File: config.mk
export PLATFORM = ihp-sg13g2
export DESIGN_NAME = lsu_mem_master
export DESIGN_NICKNAME = d
export VERILOG_FILES = /design/src/rtl/lsu_pkg.sv /design/src/rtl/lsu_lane_align.sv /design/src/rtl/lsu_mem_master.sv
export SDC_FILE = /design/constraint.sdc
export NUM_CORES = 1
export LEC_CHECK = 0
export BUFFER_PORTS_ARGS = -buffer_cell sg13g2_buf_1
export CORE_MARGIN = 25
export CORE_UTILIZATION = 54
export DETAILED_ROUTE_END_ITERATION = 10
export PLACE_DENSITY_LB_ADDON = 0.15
export SLEW_MARGIN = 25
export SYNTH_ARGS = -nofsm -noshare
export SYNTH_HDL_FRONTEND = slang
export SYNTH_SLANG_ARGS = --single-unit
File: constraint.sdc
create_clock -name clk -period 3.34 [get_ports clk]
set_input_delay 0.501 -clock clk [delete_from_list [all_inputs] [get_ports clk]]
set_output_delay 0.501 -clock clk [all_outputs]
set_load 0.1 [all_outputs]
File: src/rtl/lsu_pkg.sv
// Shared constants and types for the load/store memory master.
package lsu_pkg;

  // Default number of addressable entries; the aligned byte address indexes it.
  localparam int MEM_DEPTH_DEFAULT = 1024;

  // Access size encodings on req_size (2'b11 is rejected as an error).
  localparam logic [1:0] SIZE_BYTE = 2'b00;
  localparam logic [1:0] SIZE_HALF = 2'b01;
  localparam logic [1:0] SIZE_WORD = 2'b10;

  // Transaction sequencer states.
  typedef enum logic [2:0] {
    IDLE,
    ERR,
    READ,
    WAIT,
    WRITE,
    RESP
  } lsu_state_e;

endpackage

File: src/rtl/lsu_lane_align.sv
// Little-endian byte-lane steering: load extraction/extension, store-lane
// merge into a fetched word, and alignment checking for a given access size.
module lsu_lane_align
  import lsu_pkg::*;
(
  input  logic [1:0]  size,
  input  logic [1:0]  addr_lo,
  input  logic        is_signed,
  input  logic [31:0] word_in,
  input  logic [31:0] wdata,
  output logic [31:0] load_out,
  output logic [31:0] merge_out,
  output logic        misaligned
);

  logic [7:0]  byte_lane;
  logic [15:0] half_lane;

  assign byte_lane = word_in[{addr_lo, 3'b000} +: 8];
  assign half_lane = word_in[{addr_lo[1], 4'b0000} +: 16];

  // Select, extend and merge the lane addressed by addr_lo for this size.
  always_comb begin
    // NOTE: every output gets a default before the case so no path leaves
    // a value unassigned, which would otherwise infer a latch.
    load_out   = '0;
    merge_out  = word_in;
    misaligned = 1'b0;
    case (size)
      SIZE_BYTE: begin
        load_out = {{24{is_signed & byte_lane[7]}}, byte_lane};
        merge_out[{addr_lo, 3'b000} +: 8] = wdata[7:0];
      end
      SIZE_HALF: begin
        load_out   = {{16{is_signed & half_lane[15]}}, half_lane};
        merge_out[{addr_lo[1], 4'b0000} +: 16] = wdata[15:0];
        misaligned = addr_lo[0];
      end
      SIZE_WORD: begin
        load_out   = word_in;
        merge_out  = wdata;
        misaligned = (addr_lo != 2'b00);
      end
      default: ;
    endcase
  end

endmodule

File: src/rtl/lsu_mem_master.sv
// Load/store initiator for a word-write-only data memory. One request at a
// time; sub-word stores are done as read-modify-write, loads are extended.
module lsu_mem_master
  import lsu_pkg::*;
#(
  parameter int MEM_DEPTH = MEM_DEPTH_DEFAULT
) (
  input  logic        clk,
  input  logic        rst,
  input  logic        req_valid,
  output logic        req_ready,
  input  logic        req_write,
  input  logic [1:0]  req_size,
  input  logic        req_signed,
  input  logic [31:0] req_addr,
  input  logic [31:0] req_wdata,
  output logic        resp_valid,
  output logic        resp_err,
  output logic [31:0] resp_rdata,
  output logic [31:0] mem_addr,
  output logic [31:0] mem_wdata,
  output logic        mem_write,
  output logic        mem_read,
  input  logic [31:0] mem_rdata
);

  // Highest aligned address whose full word lies inside the memory.
  localparam logic [31:0] MAX_ADDR = 32'(MEM_DEPTH - 4);

  lsu_state_e state_q, state_d;

  // Request fields kept for the duration of a transaction.
  logic        lat_write;
  logic [1:0]  lat_size;
  logic        lat_signed;
  logic [1:0]  lat_addr_lo;
  logic [31:0] lat_wdata;

  logic        accept;
  logic        req_err;
  logic        word_store;
  logic [31:0] req_aligned;

  // The lane aligner checks the live request while idle and works on the
  // latched request once busy, so one instance serves both.
  logic [1:0]  al_size;
  logic [1:0]  al_addr_lo;
  logic        al_signed;
  logic [31:0] load_out;
  logic [31:0] merge_out;
  logic        misaligned;

  assign al_size    = (state_q == IDLE) ? req_size       : lat_size;
  assign al_addr_lo = (state_q == IDLE) ? req_addr[1:0]  : lat_addr_lo;
  assign al_signed  = (state_q == IDLE) ? req_signed     : lat_signed;

  lsu_lane_align u_lane_align (
    .size       (al_size),
    .addr_lo    (al_addr_lo),
    .is_signed  (al_signed),
    .word_in    (mem_rdata),
    .wdata      (lat_wdata),
    .load_out   (load_out),
    .merge_out  (merge_out),
    .misaligned (misaligned)
  );

  assign accept      = (state_q == IDLE) && req_valid;
  assign req_aligned = {req_addr[31:2], 2'b00};
  assign req_err     = (req_size == 2'b11) || misaligned || (req_aligned > MAX_ADDR);
  assign word_store  = req_write && (req_size == SIZE_WORD);

  // State register; reset abandons any transaction in flight.
  always_ff @(posedge clk or posedge rst) begin
    // NOTE: sequential state uses non-blocking assignments so every register
    // samples pre-edge values regardless of block ordering.
    if (rst) state_q <= IDLE;
    else     state_q <= state_d;
  end

  // Next-state sequencing and Moore strobe decode from the state register.
  always_comb begin
    state_d    = state_q;
    req_ready  = 1'b0;
    resp_valid = 1'b0;
    resp_err   = 1'b0;
    mem_read   = 1'b0;
    mem_write  = 1'b0;
    case (state_q)
      IDLE: begin
        req_ready = 1'b1;
        if (req_valid) begin
          if (req_err)         state_d = ERR;
          else if (word_store) state_d = WRITE;
          else                 state_d = READ;
        end
      end
      ERR: begin
        resp_valid = 1'b1;
        resp_err   = 1'b1;
        state_d    = IDLE;
      end
      READ: begin
        mem_read = 1'b1;
        state_d  = WAIT;
      end
      WAIT: begin
        state_d = lat_write ? WRITE : RESP;
      end
      WRITE: begin
        mem_write = 1'b1;
        state_d   = RESP;
      end
      RESP: begin
        resp_valid = 1'b1;
        state_d    = IDLE;
      end
      default: state_d = IDLE;
    endcase
  end

  // Request latch, memory address/write buffer and load result registers.
  always_ff @(posedge clk or posedge rst) begin
    if (rst) begin
      lat_write   <= 1'b0;
      lat_size    <= 2'b00;
      lat_signed  <= 1'b0;
      lat_addr_lo <= 2'b00;
      lat_wdata   <= '0;
      mem_addr    <= '0;
      mem_wdata   <= '0;
      resp_rdata  <= '0;
    end else begin
      if (accept) begin
        lat_write   <= req_write;
        lat_size    <= req_size;
        lat_signed  <= req_signed;
        lat_addr_lo <= req_addr[1:0];
        lat_wdata   <= req_wdata;
        // Stores and errors respond with zero data.
        resp_rdata  <= '0;
        // Errors never touch memory, so the bus keeps its previous values.
        if (!req_err) begin
          mem_addr <= req_aligned;
          if (word_store) mem_wdata <= req_wdata;
        end
      end
      if (state_q == WAIT) begin
        if (lat_write) mem_wdata  <= merge_out;
        else           resp_rdata <= load_out;
      end
    end
  end

endmodule

==> run summary, run 1 <==
Synth warn: 1
Initial core utilization: 55.85%
Setup Crit Path Kind: register to register
RSZ-0062 raised after global routing: no
#FFs+latches synth: 135
Pre-antenna DRT Iters: 5
Worst reg-to-reg setup slack: 1.39 ns
RePlAce Congestion: 0.6145
Metal4 routed WL: 1714 um
Sequential share of the synthesized area: 53.30%
Syn_area_per_cell: 18.92 um2
Die W: 201.6 um
Clock skew: 0.01114 ns
Critical path origin: state_q[2]
Well Taps: 0
# DRC: 0
Post-CTS setup repair buffer count: 0
CP max stage cell: or3_1
Status: complete, but fails checks
Area of the multi-input gates: 4915 um2
Final setup fails: 0
Slowest stage delay, CP: 0.21 ns
Worst R2R Path Depth: 11
Sinks on Clock Net: 135
Crit-path cells: buf_1 -> or3_1 -> inv_4 -> buf_1 -> a221oi_1 -> a21o_1 -> and4_1 -> buf_1 -> buf_1 -> a22oi_1 -> nand2_1
DIE AREA: 40640 um2
Clock-pin slew of the registers on the worst-case setup and hold paths: 0.02 ns
Vias in the first global route: 6445
CTS tree: built
1st-iter DRT viols: 578
Clock share of power: 42.2%
Wire per inst: 35.32 um
CTS Buf Count: 49
LEAKAGE: 0.5467 uW
Final period utilization: 58.29%
# H-tree levels: 5
Min Tclk post-route: 1.947 ns
Post-layout power: 4763 uW
P per Cell Area: 312.3 nW/um2
CP top delay family: buffers and inverters
Switching share of power: 19.06%
DR vias/cell: 6.632
Arrival @ worst endpoint: 2.19 ns
Post-Syn Instances: 656
Top-Level Pins: 204
Metal2 Wirelength: 16050 um
Peak VDD IR: 2.602 mV
Fmax: 513.6 MHz
Main synth FF type: dfrbpq_1
Total Routing Usage GR: 10.63%
Register Area: 6613 um2
Final net count: 1030
Worst r2r src: state_q[2]
Power share of the combinational group: 8.7%
CORE AREA: 22220 um2
Total grt overflow: 0
Failing checks: fanout limit
Fill cells: 1036
Mapped Area: 12410 um2
HPWL after DPL: 26470 um
Power Internal: 3855 uW
WL Metal3: 15140 um
Clk Latency, worst-skew pair: 0.37 ns
Root Buffer: buf_8
Number of stages on the worst setup path: 11
Top cell by count, worst path: buf_1
Hold Crit Class: register to register
First-pass GRT wire length: 49380 um
Synth-to-Final Area Change: 22.88%
HP Start: mem_addr[30]
WP buf/inv: 5
Flop pwr share: 49.1%
Hold-critical path depth: 1
WL final: 32920 um
Die Ht: 201.6 um
Final Hold Violating Endpoints: 0
# port buffers: 201
Max_slew headroom: 81.73%
Worst Hold Path EP: mem_addr[30]
# Max-Cap Violations: 0
CP Max Fanout: 8
Vias: 6181
CP Launch Type: register
Row count: 39
Max-slew violation count: 0
Crit Reg-Reg Endpoint: mem_wdata[1]
Hold_buf cts: 0
Sw power: 907.6 uW
Distinct cell type count after synthesis: 36
Final ANT Viol Nets: 0
Worst path required time: 3.58 ns
Worst setup EP type: register
Clock buffer depth: 3
Initial antenna violation count: 0
Sum Neg Setup Slack: 0 ns
Largest net degree at the start of global routing: 17
Max-fanout violation count: 1
Fraction of layout cells with a size suffix above 1: 6.438%
PostCTS Resize Cnt: 0
Worst-margin pin slew: 0.4581 ns
Diodes inserted: 0
## metal layers
metal   vias to the layer above  GRT usage, %  part of all wire [%]
Metal5                        -             0                 0.055
Metal2                     2922         25.62                    49
Metal3                      231         17.21                    46
Metal4                        4        0.6478                   5.2
Metal1                     3024             -                     -
## logic make-up after synthesis
group,Yosys count,synth area share (%)
xor gates and xnor gates,1,0.1170
and+or+nand+nor,204,14.39
DFF,135,53.30
buffers and inverters,85,7.048
muxes,66,9.665
other,1,0.05849
AOI/OAI and AO/OA,164,15.43
## power by group through the flow
stage | combinational (uW) | sequential [uW] | clock (uW)
after CTS | 412 | 2340 | 2020
after detailed placement | 408 | 2350 | 0
after global placement | 402 | 2350 | 0
final | 416 | 2340 | 2010
after floorplan | 241 | 2410 | 0
after global routing | 445 | 2350 | 2090
## stage by stage
step / util, % / hold slack, ns / worst slack, ns / std cells / instance area, um2
4_1_cts: 68.63 / 0.2704 / 1.371 / 932 / 15250
5_1_grt: 68.63 / 0.2804 / 1.233 / 932 / 15250
6_report: 68.63 / 0.2658 / 1.393 / 932 / 15250
2_1_floorplan: - / 0.2987 / 0.3253 / 657 / 12420
3_5_place_dp: 61.69 / 0.2633 / 1.351 / 876 / 13710
3_3_place_gp: 61.69 / 0.2615 / 1.417 / 876 / 13710
## cells in the final DEF (no fill, tap or decap), drive strengths merged
master,count
mux2,66
nor2,29
buf,326
and2,30
or4,1
a21o,19
nand2b,39
nand3,8
nor2b,6
xor2,1
nor3,10
nor4,6
nand2,61
tielo,2
or3,2
o21ai,22
a221oi,49
a22oi,51
nand3b,3
inv,34
a21oi,23
dfrbpq,135
and4,2
nand4,4
or2,3
## how the worst max path moves through the flow
| stage | slack, ns | endpoint |
|---|---|---|
| 6_report | 1.39 | mem_wdata[1] |
| 5_1_grt | 1.23 | mem_wdata[6] |
| 4_1_cts | 1.37 | mem_wdata[1] |
| 3_5_place_dp | 1.35 | mem_wdata[1] |
| 3_3_place_gp | 1.42 | mem_wdata[25] |
| 2_1_floorplan | 0.33 | lat_addr_lo[0] |
## cell usage after synthesis, types with 2 or more instances
master,instances,area [um2]
nor2b_1,6,54.43
mux2_1,65,1179
nor2_1,26,188.7
inv_1,25,136.1
nor3_1,8,72.58
nand2b_1,38,344.7
and2_1,30,272.2
buf_4,11,159.7
buf_8,12,283.0
buf_2,13,117.9
or3_1,2,25.40
or2_1,3,27.22
nor2_2,3,32.66
nand2_1,60,435.5
dfrbpq_1,135,6613
a221oi_1,49,711.2
buf_1,22,159.7
a21o_1,19,241.3
a21oi_1,23,208.7
o21ai_1,22,199.6
nand4_1,4,43.55
nor4_1,5,54.43
a22oi_1,51,553.3
and4_1,2,29.03
nor3_2,2,32.66
nand3_1,8,72.58
nand3b_1,3,38.10
## layout make-up
| class | instances | area share (%) |
|---|---|---|
| clock buffers | 49 | 9.863 |
| inverters | 27 | 1.011 |
| flip-flops and latches | 135 | 43.37 |
| multi-input cells | 435 | 32.23 |
| repair buffers | 277 | 13.18 |
| tie cells | 2 | 0.09518 |
| clock inverters | 7 | 0.2499 |
## state kept, by name (all words and copies together) (netlist names)
name         flops
lat_write        1
lat_addr_lo      2
mem_wdata       32
state_q          3
mem_addr        30
resp_rdata      32
lat_size         2
lat_wdata       32
lat_signed       1
Note: power is estimated with default switching activity, not from simulation.
==> run 2: changes to the inputs <==
clock period = 2 ns   (was 3.34 ns; I/O delays follow)
==> run summary, run 2 (synthesis gave the netlist of run 1 again) <==
CP Max Fanout: 8 (unchanged)
RePlAce Congestion: 0.5978 (was 0.6145)
Top cell by count, worst path: or3_1 (was buf_1)
Final Hold Violating Endpoints: 0 (unchanged)
Flop pwr share: 49.1% (about the same)
Slowest stage delay, CP: 0.31 ns (was 0.21 ns)
Status: complete, but fails checks (unchanged)
Fraction of layout cells with a size suffix above 1: 7.970% (was 6.438%)
Max_slew headroom: 81.51% (was 81.73%)
Sw power: 1525 uW (was 907.6 uW)
Failing checks: fanout limit (unchanged)
Total Routing Usage GR: 10.75% (was 10.63%)
Worst path required time: 2.24 ns (was 3.58 ns)
PostCTS Resize Cnt: 0 (unchanged)
LEAKAGE: 0.5504 uW (was 0.5467 uW)
DR vias/cell: 6.640 (was 6.632)
Min Tclk post-route: 1.760 ns (was 1.947 ns)
# Max-Cap Violations: 0 (unchanged)
Peak VDD IR: 9.425 mV (was 2.602 mV)
Well Taps: 0 (unchanged)
Fmax: 568.0 MHz (was 513.6 MHz)
Worst-margin pin slew: 0.4635 ns (was 0.4581 ns)
# port buffers: 201 (unchanged)
Vias: 6248 (was 6181)
CTS Buf Count: 49 (unchanged)
Max-slew violation count: 0 (unchanged)
Final cell count without fillers: 941 (was 932)
Root Buffer: buf_8 (unchanged)
Clock share of power: 42.1% (was 42.2%)
Die Ht: 201.6 um (unchanged)
Max-fanout violation count: 1 (unchanged)
Metal2 Wirelength: 15790 um (was 16050 um)
Cells after DPL: 885 (was 876)
HPWL after DPL: 26820 um (was 26470 um)
Synth-to-Final Area Change: 23.96% (was 22.88%)
Initial antenna violation count: 0 (unchanged)
Initial core utilization: 55.85% (unchanged)
CP Launch Type: register (unchanged)
Wire per inst: 35.33 um (was 35.32 um)
Final period utilization: 88.02% (was 58.29%)
RSZ-0062 raised after global routing: no (unchanged)
Worst setup EP type: register (unchanged)
Setup Crit Path Kind: register to register (unchanged)
Clock buffer depth: 3 (unchanged)
Top flop regs: lat_wdata: 32 flops, mem_wdata: 32 flops, resp_rdata: 32 flops (unchanged)
Sinks on Clock Net: 135 (unchanged)
DIE AREA: 40640 um2 (unchanged)
Row count: 39 (unchanged)
Switching share of power: 19.14% (was 19.06%)
Post-CTS setup repair buffer count: 0 (unchanged)
Most frequent cells in the layout: buf_1 (273), dfrbpq_1 (135), mux2_1 (65) (was buf_1 (277), dfrbpq_1 (135), mux2_1 (65))
WL final: 33250 um (was 32920 um)
Hold_buf cts: 0 (unchanged)
Power Internal: 6443 uW (was 3855 uW)
Final setup fails: 0 (unchanged)
WL Metal3: 15400 um (was 15140 um)
CP top delay family: simple AND/OR/NAND/NOR gates (was buffers and inverters)
Commonest non-fill, non-tap cell in the layout: buf_1 (unchanged)
CORE AREA: 22220 um2 (unchanged)
Arrival @ worst endpoint: 2.00 ns (was 2.19 ns)
CP max stage cell: a22oi_1 (was or3_1)
Top-Level Pins: 204 (unchanged)
Total grt overflow: 0 (unchanged)
First-pass GRT wire length: 49620 um (was 49380 um)
Power share of the combinational group: 8.8% (was 8.7%)
Final net count: 1039 (was 1030)
CTS tree: built (unchanged)
Hold Crit Class: input port to register (was register to register)
Metal4 routed WL: 2033 um (was 1714 um)
HP Start: req_addr[4] (was mem_addr[30])
Crit-path cells: or3_1 -> buf_2 -> mux2_1 -> a221oi_1 -> or3_1 -> a22oi_1 -> buf_8 -> nand2b_1 (was buf_1 -> or3_1 -> inv_4 -> buf_1 -> a221oi_1 -> a21o_1 -> and4_1 -> buf_1 -> buf_1 -> a22oi_1 -> nand2_1)
Clock-pin slew of the registers on the worst-case setup and hold paths: 0.03 ns (was 0.02 ns)
# H-tree levels: 5 (unchanged)
Clk Latency, worst-skew pair: 0.37 ns (about the same)
Worst r2r src: state_q[0] (was state_q[2])
Sum Neg Setup Slack: 0 ns (unchanged)
Largest net degree at the start of global routing: 17 (unchanged)
# DRC: 0 (unchanged)
Critical path origin: state_q[0] (was state_q[2])
Vias in the first global route: 6577 (was 6445)
Diodes inserted: 0 (unchanged)
WP buf/inv: 2 (was 5)
Final ANT Viol Nets: 0 (unchanged)
Pre-antenna DRT Iters: 5 (unchanged)
P per Cell Area: 518.0 nW/um2 (was 312.3 nW/um2)
1st-iter DRT viols: 412 (was 578)
Clock skew: 0.01423 ns (was 0.01114 ns)
Die W: 201.6 um (unchanged)
run 2: cell count changes in the layout (fill, tap and decap cells not counted):
cell	delta
inv_1	-1
nor2b_2	+1
buf_1	-4
buf_4	+2
buf_8	+2
nor2b_1	-1
buf_2	+9
inv_2	+1
run 2: power groups by stage:
stage	Clock, uW	Sequential, uW	Combinational, uW
floorplan	0	4010	402
global placement	0	3930	682
detailed placement	0	3930	695
CTS	3370	3910	698
global route	3500	3920	756
finish	3360	3910	704
run 2: final cells by class:
type                       instances  area, um2
fill                             977       6835
sequential                       135       6613
multi-input combinational        435       4919
timing repair buffer             286       2139
clock buffer                      49       1504
inverter                          27      156.0
clock inverter                     7      38.10
tie                                2      14.52
run 2: per-layer routing:
metal	share of wire (%)	up-vias	GRT usage, %
Metal1	-	3042	-
Metal2	47	2933	25.17
Metal3	46	267	17.78
Metal4	6.1	6	0.8920
Metal5	0.069	-	0
run 2: worst paths after layout:
check,endpoint,slack (ns),cells past startpoint
worst max-delay path,resp_rdata[17],0.24,8
worst min-delay path,mem_addr[4],0.13,2
worst max register to register,resp_rdata[17],0.24,8
worst min register to register,mem_addr[21],0.27,1
max in group asynchronous,lat_wdata[20],1.20,5
min in group asynchronous,mem_wdata[25],0.20,2
run 2: worst register-to-register path, stage delays in order, from the launching register on:
cell      delay [ns]
dfrbpq_1        0.22
or3_1           0.27
buf_2           0.16
mux2_1          0.19
a221oi_1        0.05
or3_1           0.16
a22oi_1         0.31
buf_8           0.18
nand2b_1        0.08
run 2: stage by stage:
step           util (%)  worst slack (ns)  total power [uW]  area [um2]  hold WS (ns)
6_report          69.24            0.2396              7969       15380        0.1279
5_1_grt           69.24           0.04776              8180       15380       0.06725
4_1_cts           69.24            0.2620              7980       15380        0.1099
3_5_place_dp      62.30            0.2410              4627       13840        0.2626
3_3_place_gp      62.30            0.2933              4611       13840        0.2615
2_1_floorplan         -            0.2352              4416       12420        0.2987
==> run 3: changes to the inputs <==
PLACE_DENSITY = 0.84   (was default)
PLACE_DENSITY_LB_ADDON = default   (was 0.15)
SYNTH_HIERARCHICAL = 1   (was default)
==> run summary, run 3 <==
Crit-path cells: nor3_2 -> buf_8 -> mux2_1 -> nor2b_1 -> o21ai_1 -> nand2_1 -> nor4_2 -> nand2_1 -> or4_1 -> buf_8 -> buf_1 -> buf_1 -> nor2_1 -> a21oi_1 (was or3_1 -> buf_2 -> mux2_1 -> a221oi_1 -> or3_1 -> a22oi_1 -> buf_8 -> nand2b_1)
Worst reg-to-reg setup slack: 0.11 ns (was 0.24 ns)
Worst-margin pin slew: 0.4554 ns (was 0.4635 ns)
Max-slew violation count: 0 (unchanged)
P per Cell Area: 625.8 nW/um2 (was 518.0 nW/um2)
Commonest cells in the synthesized netlist: dfrbpq_1 (135), nand2_1 (122), mux2_1 (71) (was dfrbpq_1 (135), mux2_1 (65), nand2_1 (60))
Mux contribution to synthesized area: 9.805% (was 9.665%)
Worst r2r src: state_q[1] (was state_q[0])
Worst setup EP type: register (unchanged)
Vias: 6822 (was 6248)
Most frequent cells in the layout: buf_1 (300), dfrbpq_1 (135), nand2_1 (122) (was buf_1 (273), dfrbpq_1 (135), mux2_1 (65))
# Max-Cap Violations: 0 (unchanged)
CTS Buf Count: 49 (unchanged)
Share of the synthesized area in the top cell type: 50.34% (was 53.30%)
Hold-critical path depth: 2 (unchanged)
Fraction of layout cells with a size suffix above 1: 7.274% (was 7.970%)
Fraction of the mapped netlist area in simple logic gates: 18.99% (was 14.39%)
First-pass GRT wire length: 49160 um (was 49620 um)
Post-Syn Instances: 775 (was 656)
Sinks on Clock Net: 135 (unchanged)
Syn_area_per_cell: 16.95 um2 (was 18.92 um2)
Pre-antenna DRT Iters: 5 (unchanged)
Xor/xnor share of the synthesized area: 0% (was 0.1170%)
Critical path origin: state_q[1] (was state_q[0])
Final setup fails: 0 (unchanged)
1st-iter DRT viols: 620 (was 412)
Placement Setup Slack: 0.05703 ns (was 0.2410 ns)
Total grt overflow: 0 (unchanged)
Diodes inserted: 0 (unchanged)
Clock-pin slew of the registers on the worst-case setup and hold paths: 0.02 ns (was 0.03 ns)
Mapped Area: 13140 um2 (was 12410 um2)
Commonest non-fill, non-tap cell in the layout: buf_1 (unchanged)
Sequential share of the synthesized area: 50.34% (was 53.30%)
Synth-to-Final Area Change: 24.48% (was 23.96%)
Vias in the first global route: 6742 (was 6577)
Arrival @ worst endpoint: 2.13 ns (was 2.00 ns)
Crit Reg-Reg Endpoint: mem_wdata[23] (was resp_rdata[17])
Number of stages on the worst setup path: 14 (was 8)
Metal4 routed WL: 1630 um (was 2033 um)
Total Routing Usage GR: 10.30% (was 10.75%)
Largest family of logic cells by synthesized area: simple AND/OR/NAND/NOR gates (was compound AO/OA/AOI/OAI gates)
HPWL after DPL: 26490 um (was 26820 um)
Worst path required time: 2.24 ns (about the same)
Die W: 206.0 um (was 201.6 um)
Wire per inst: 30.93 um (was 35.33 um)
Status: complete, but fails checks (unchanged)
Main synth FF type: dfrbpq_1 (unchanged)
CP Max Fanout: 7 (was 8)
Max_slew headroom: 81.84% (was 81.51%)
Worst Setup EP: mem_wdata[23] (was resp_rdata[17])
Row count: 40 (was 39)
Cell taking the most area after synthesis: dfrbpq_1 (unchanged)
WP buf/inv: 4 (was 2)
# H-tree levels: 5 (unchanged)
Distinct cell type count after synthesis: 34 (was 36)
CP max stage cell: or4_1 (was a22oi_1)
WL final: 33590 um (was 33250 um)
Peak VDD IR: 16.50 mV (was 9.425 mV)
Final worst setup slack: 0.1112 ns (was 0.2396 ns)
Metal2 Wirelength: 17600 um (was 15790 um)
Largest net degree at the start of global routing: 17 (unchanged)
RePlAce Congestion: 0.5708 (was 0.5978)
Root Buffer: buf_8 (unchanged)
Final period utilization: 94.44% (was 88.02%)
# DRC: 0 (unchanged)
Clock skew: 0.008890 ns (was 0.01423 ns)
Initial core utilization: 55.88% (was 55.85%)
DR vias/cell: 6.282 (was 6.640)
#FFs+latches synth: 135 (unchanged)
Well Taps: 0 (unchanged)
Failing checks: fanout limit (unchanged)
Final net count: 1184 (was 1039)
Final ANT Viol Nets: 0 (unchanged)
Synth top area cells: dfrbpq_1 (50%), mux2_1 (9.8%), nand2_1 (6.7%) (was dfrbpq_1 (53%), mux2_1 (9.5%), a221oi_1 (5.7%))
Top-Level Pins: 204 (unchanged)
Max-fanout violation count: 1 (unchanged)
WL Metal3: 14290 um (was 15400 um)
# port buffers: 201 (unchanged)
Fmax: 529.4 MHz (was 568.0 MHz)
Slowest stage delay, CP: 0.22 ns (was 0.31 ns)
Setup Crit Path Kind: register to register (unchanged)
DIE AREA: 42430 um2 (was 40640 um2)
LEAKAGE: 0.5658 uW (was 0.5504 uW)
Cell with the most instances after synthesis: dfrbpq_1 (unchanged)
Clk Latency, worst-skew pair: 0.37 ns (about the same)
Worst R2R Path Depth: 14 (was 8)
Clock buffer depth: 3 (unchanged)
Initial antenna violation count: 0 (unchanged)
Min Tclk post-route: 1.889 ns (was 1.760 ns)
CP top delay family: simple AND/OR/NAND/NOR gates (unchanged)
Top flop regs: lat_wdata: 32 flops, mem_wdata: 32 flops, resp_rdata: 32 flops (unchanged)
CTS tree: built (unchanged)
Hold Crit Class: input port to register (unchanged)
Worst hold slack: 0.1263 ns (was 0.1279 ns)
CORE AREA: 23510 um2 (was 22220 um2)
Die Ht: 206.0 um (was 201.6 um)
Compound-Gate Fraction of Synth Area: 13.91% (was 15.43%)
Final Hold Violating Endpoints: 0 (unchanged)
Synth warn: 4 (was 1)
CP Launch Type: register (unchanged)
[run 3: changes by cell type after synthesis, moves of 6 or more]
cell      previous run  this run
nand2_1             60       122
mux2_1              65        71
buf_1               22        32
a21oi_1             23        62
a21o_1              19        11
a22oi_1             51        37
nand2b_1            38         7
and2_1              30        13
a221oi_1            49        12
nand3_1              8        31
buf_4               11         4
nor2b_1              6        58
o21ai_1             22        59
[run 3: metrics by stage]
step | power [uW] | TNS [ns] | instances | instance area (um2) | utilization, %
after floorplan | 6356 | 0 | 776 | 13180 | -
after global placement | 6747 | 0 | 1026 | 14750 | 62.74
after detailed placement | 6801 | 0 | 1026 | 14750 | 62.74
after CTS | 10170 | 0 | 1082 | 16300 | 69.30
after global routing | 10610 | -0.1221 | 1086 | 16360 | 69.56
final | 10240 | 0 | 1086 | 16360 | 69.56
[run 3: where the power goes]
group	internal (uW)	total (uW)	switching [uW]
logic	1070	2460	1390
clock network	2380	3340	964
registers	4190	4430	248
total	7630	10200	2600
[run 3: worst min path at each step]
stage | start | end | slack, ns
2_1_floorplan | lat_addr_lo[0] | lat_addr_lo[0] | 0.30
3_3_place_gp | mem_addr[17] | mem_addr[17] | 0.26
3_5_place_dp | mem_addr[18] | mem_addr[18] | 0.27
4_1_cts | req_wdata[12] | mem_wdata[12] | 0.10
5_1_grt | req_wdata[12] | mem_wdata[12] | 0.10
6_report | req_addr[2] | mem_addr[2] | 0.13
[run 3: kinds of logic (layout without fill, tap and decap cells)]
| group | after synthesis | in the layout |
|---|---|---|
| buffers and inverters | 92 | 402 |
| flip-flops | 135 | 135 |
| AND/OR/NAND/NOR | 294 | 294 |
| multiplexers | 71 | 71 |
| other | 1 | 2 |
| AO/OA/AOI/OAI | 182 | 182 |
[run 3: final cells by class]
class,count,area (um2)
clock buffers,49,1504
clock inverters,7,38.10
fillers,1081,7158
inverters,28,154.2
multi-input cells,547,5623
flip-flops and latches,135,6613
tie cells,2,14.52
repair buffers,318,2410
[run 3: worst reg2reg max path, stage delays in order (launching register included)]
cell and delay (ns):
dfrbpq_1 0.18, nor3_2 0.12, buf_8 0.11, mux2_1 0.19, nor2b_1 0.12, o21ai_1 0.06
nand2_1 0.09, nor4_2 0.12, nand2_1 0.10, or4_1 0.22, buf_8 0.11, buf_1 0.10
buf_1 0.13, nor2_1 0.07, a21oi_1 0.04
[run 3: per-layer routing]
layer	vias up	share of wire, %	GRT usage (%)
Metal3	307	43	15.74
Metal2	3102	52	26.40
Metal4	13	4.9	0.2504
Metal5	-	0.22	0
Metal1	3400	-	-
[run 3: repair_timing]
| item | 4_1_cts | 5_1_grt |
|---|---|---|
| resized for setup | 0 | 0 |
| hold buffers | 0 | 0 |
| setup buffers | 0 | 4 |
| endpoints found under the hold margin | 0 | 0 |
| endpoints found under the setup margin | 0 | 70 |
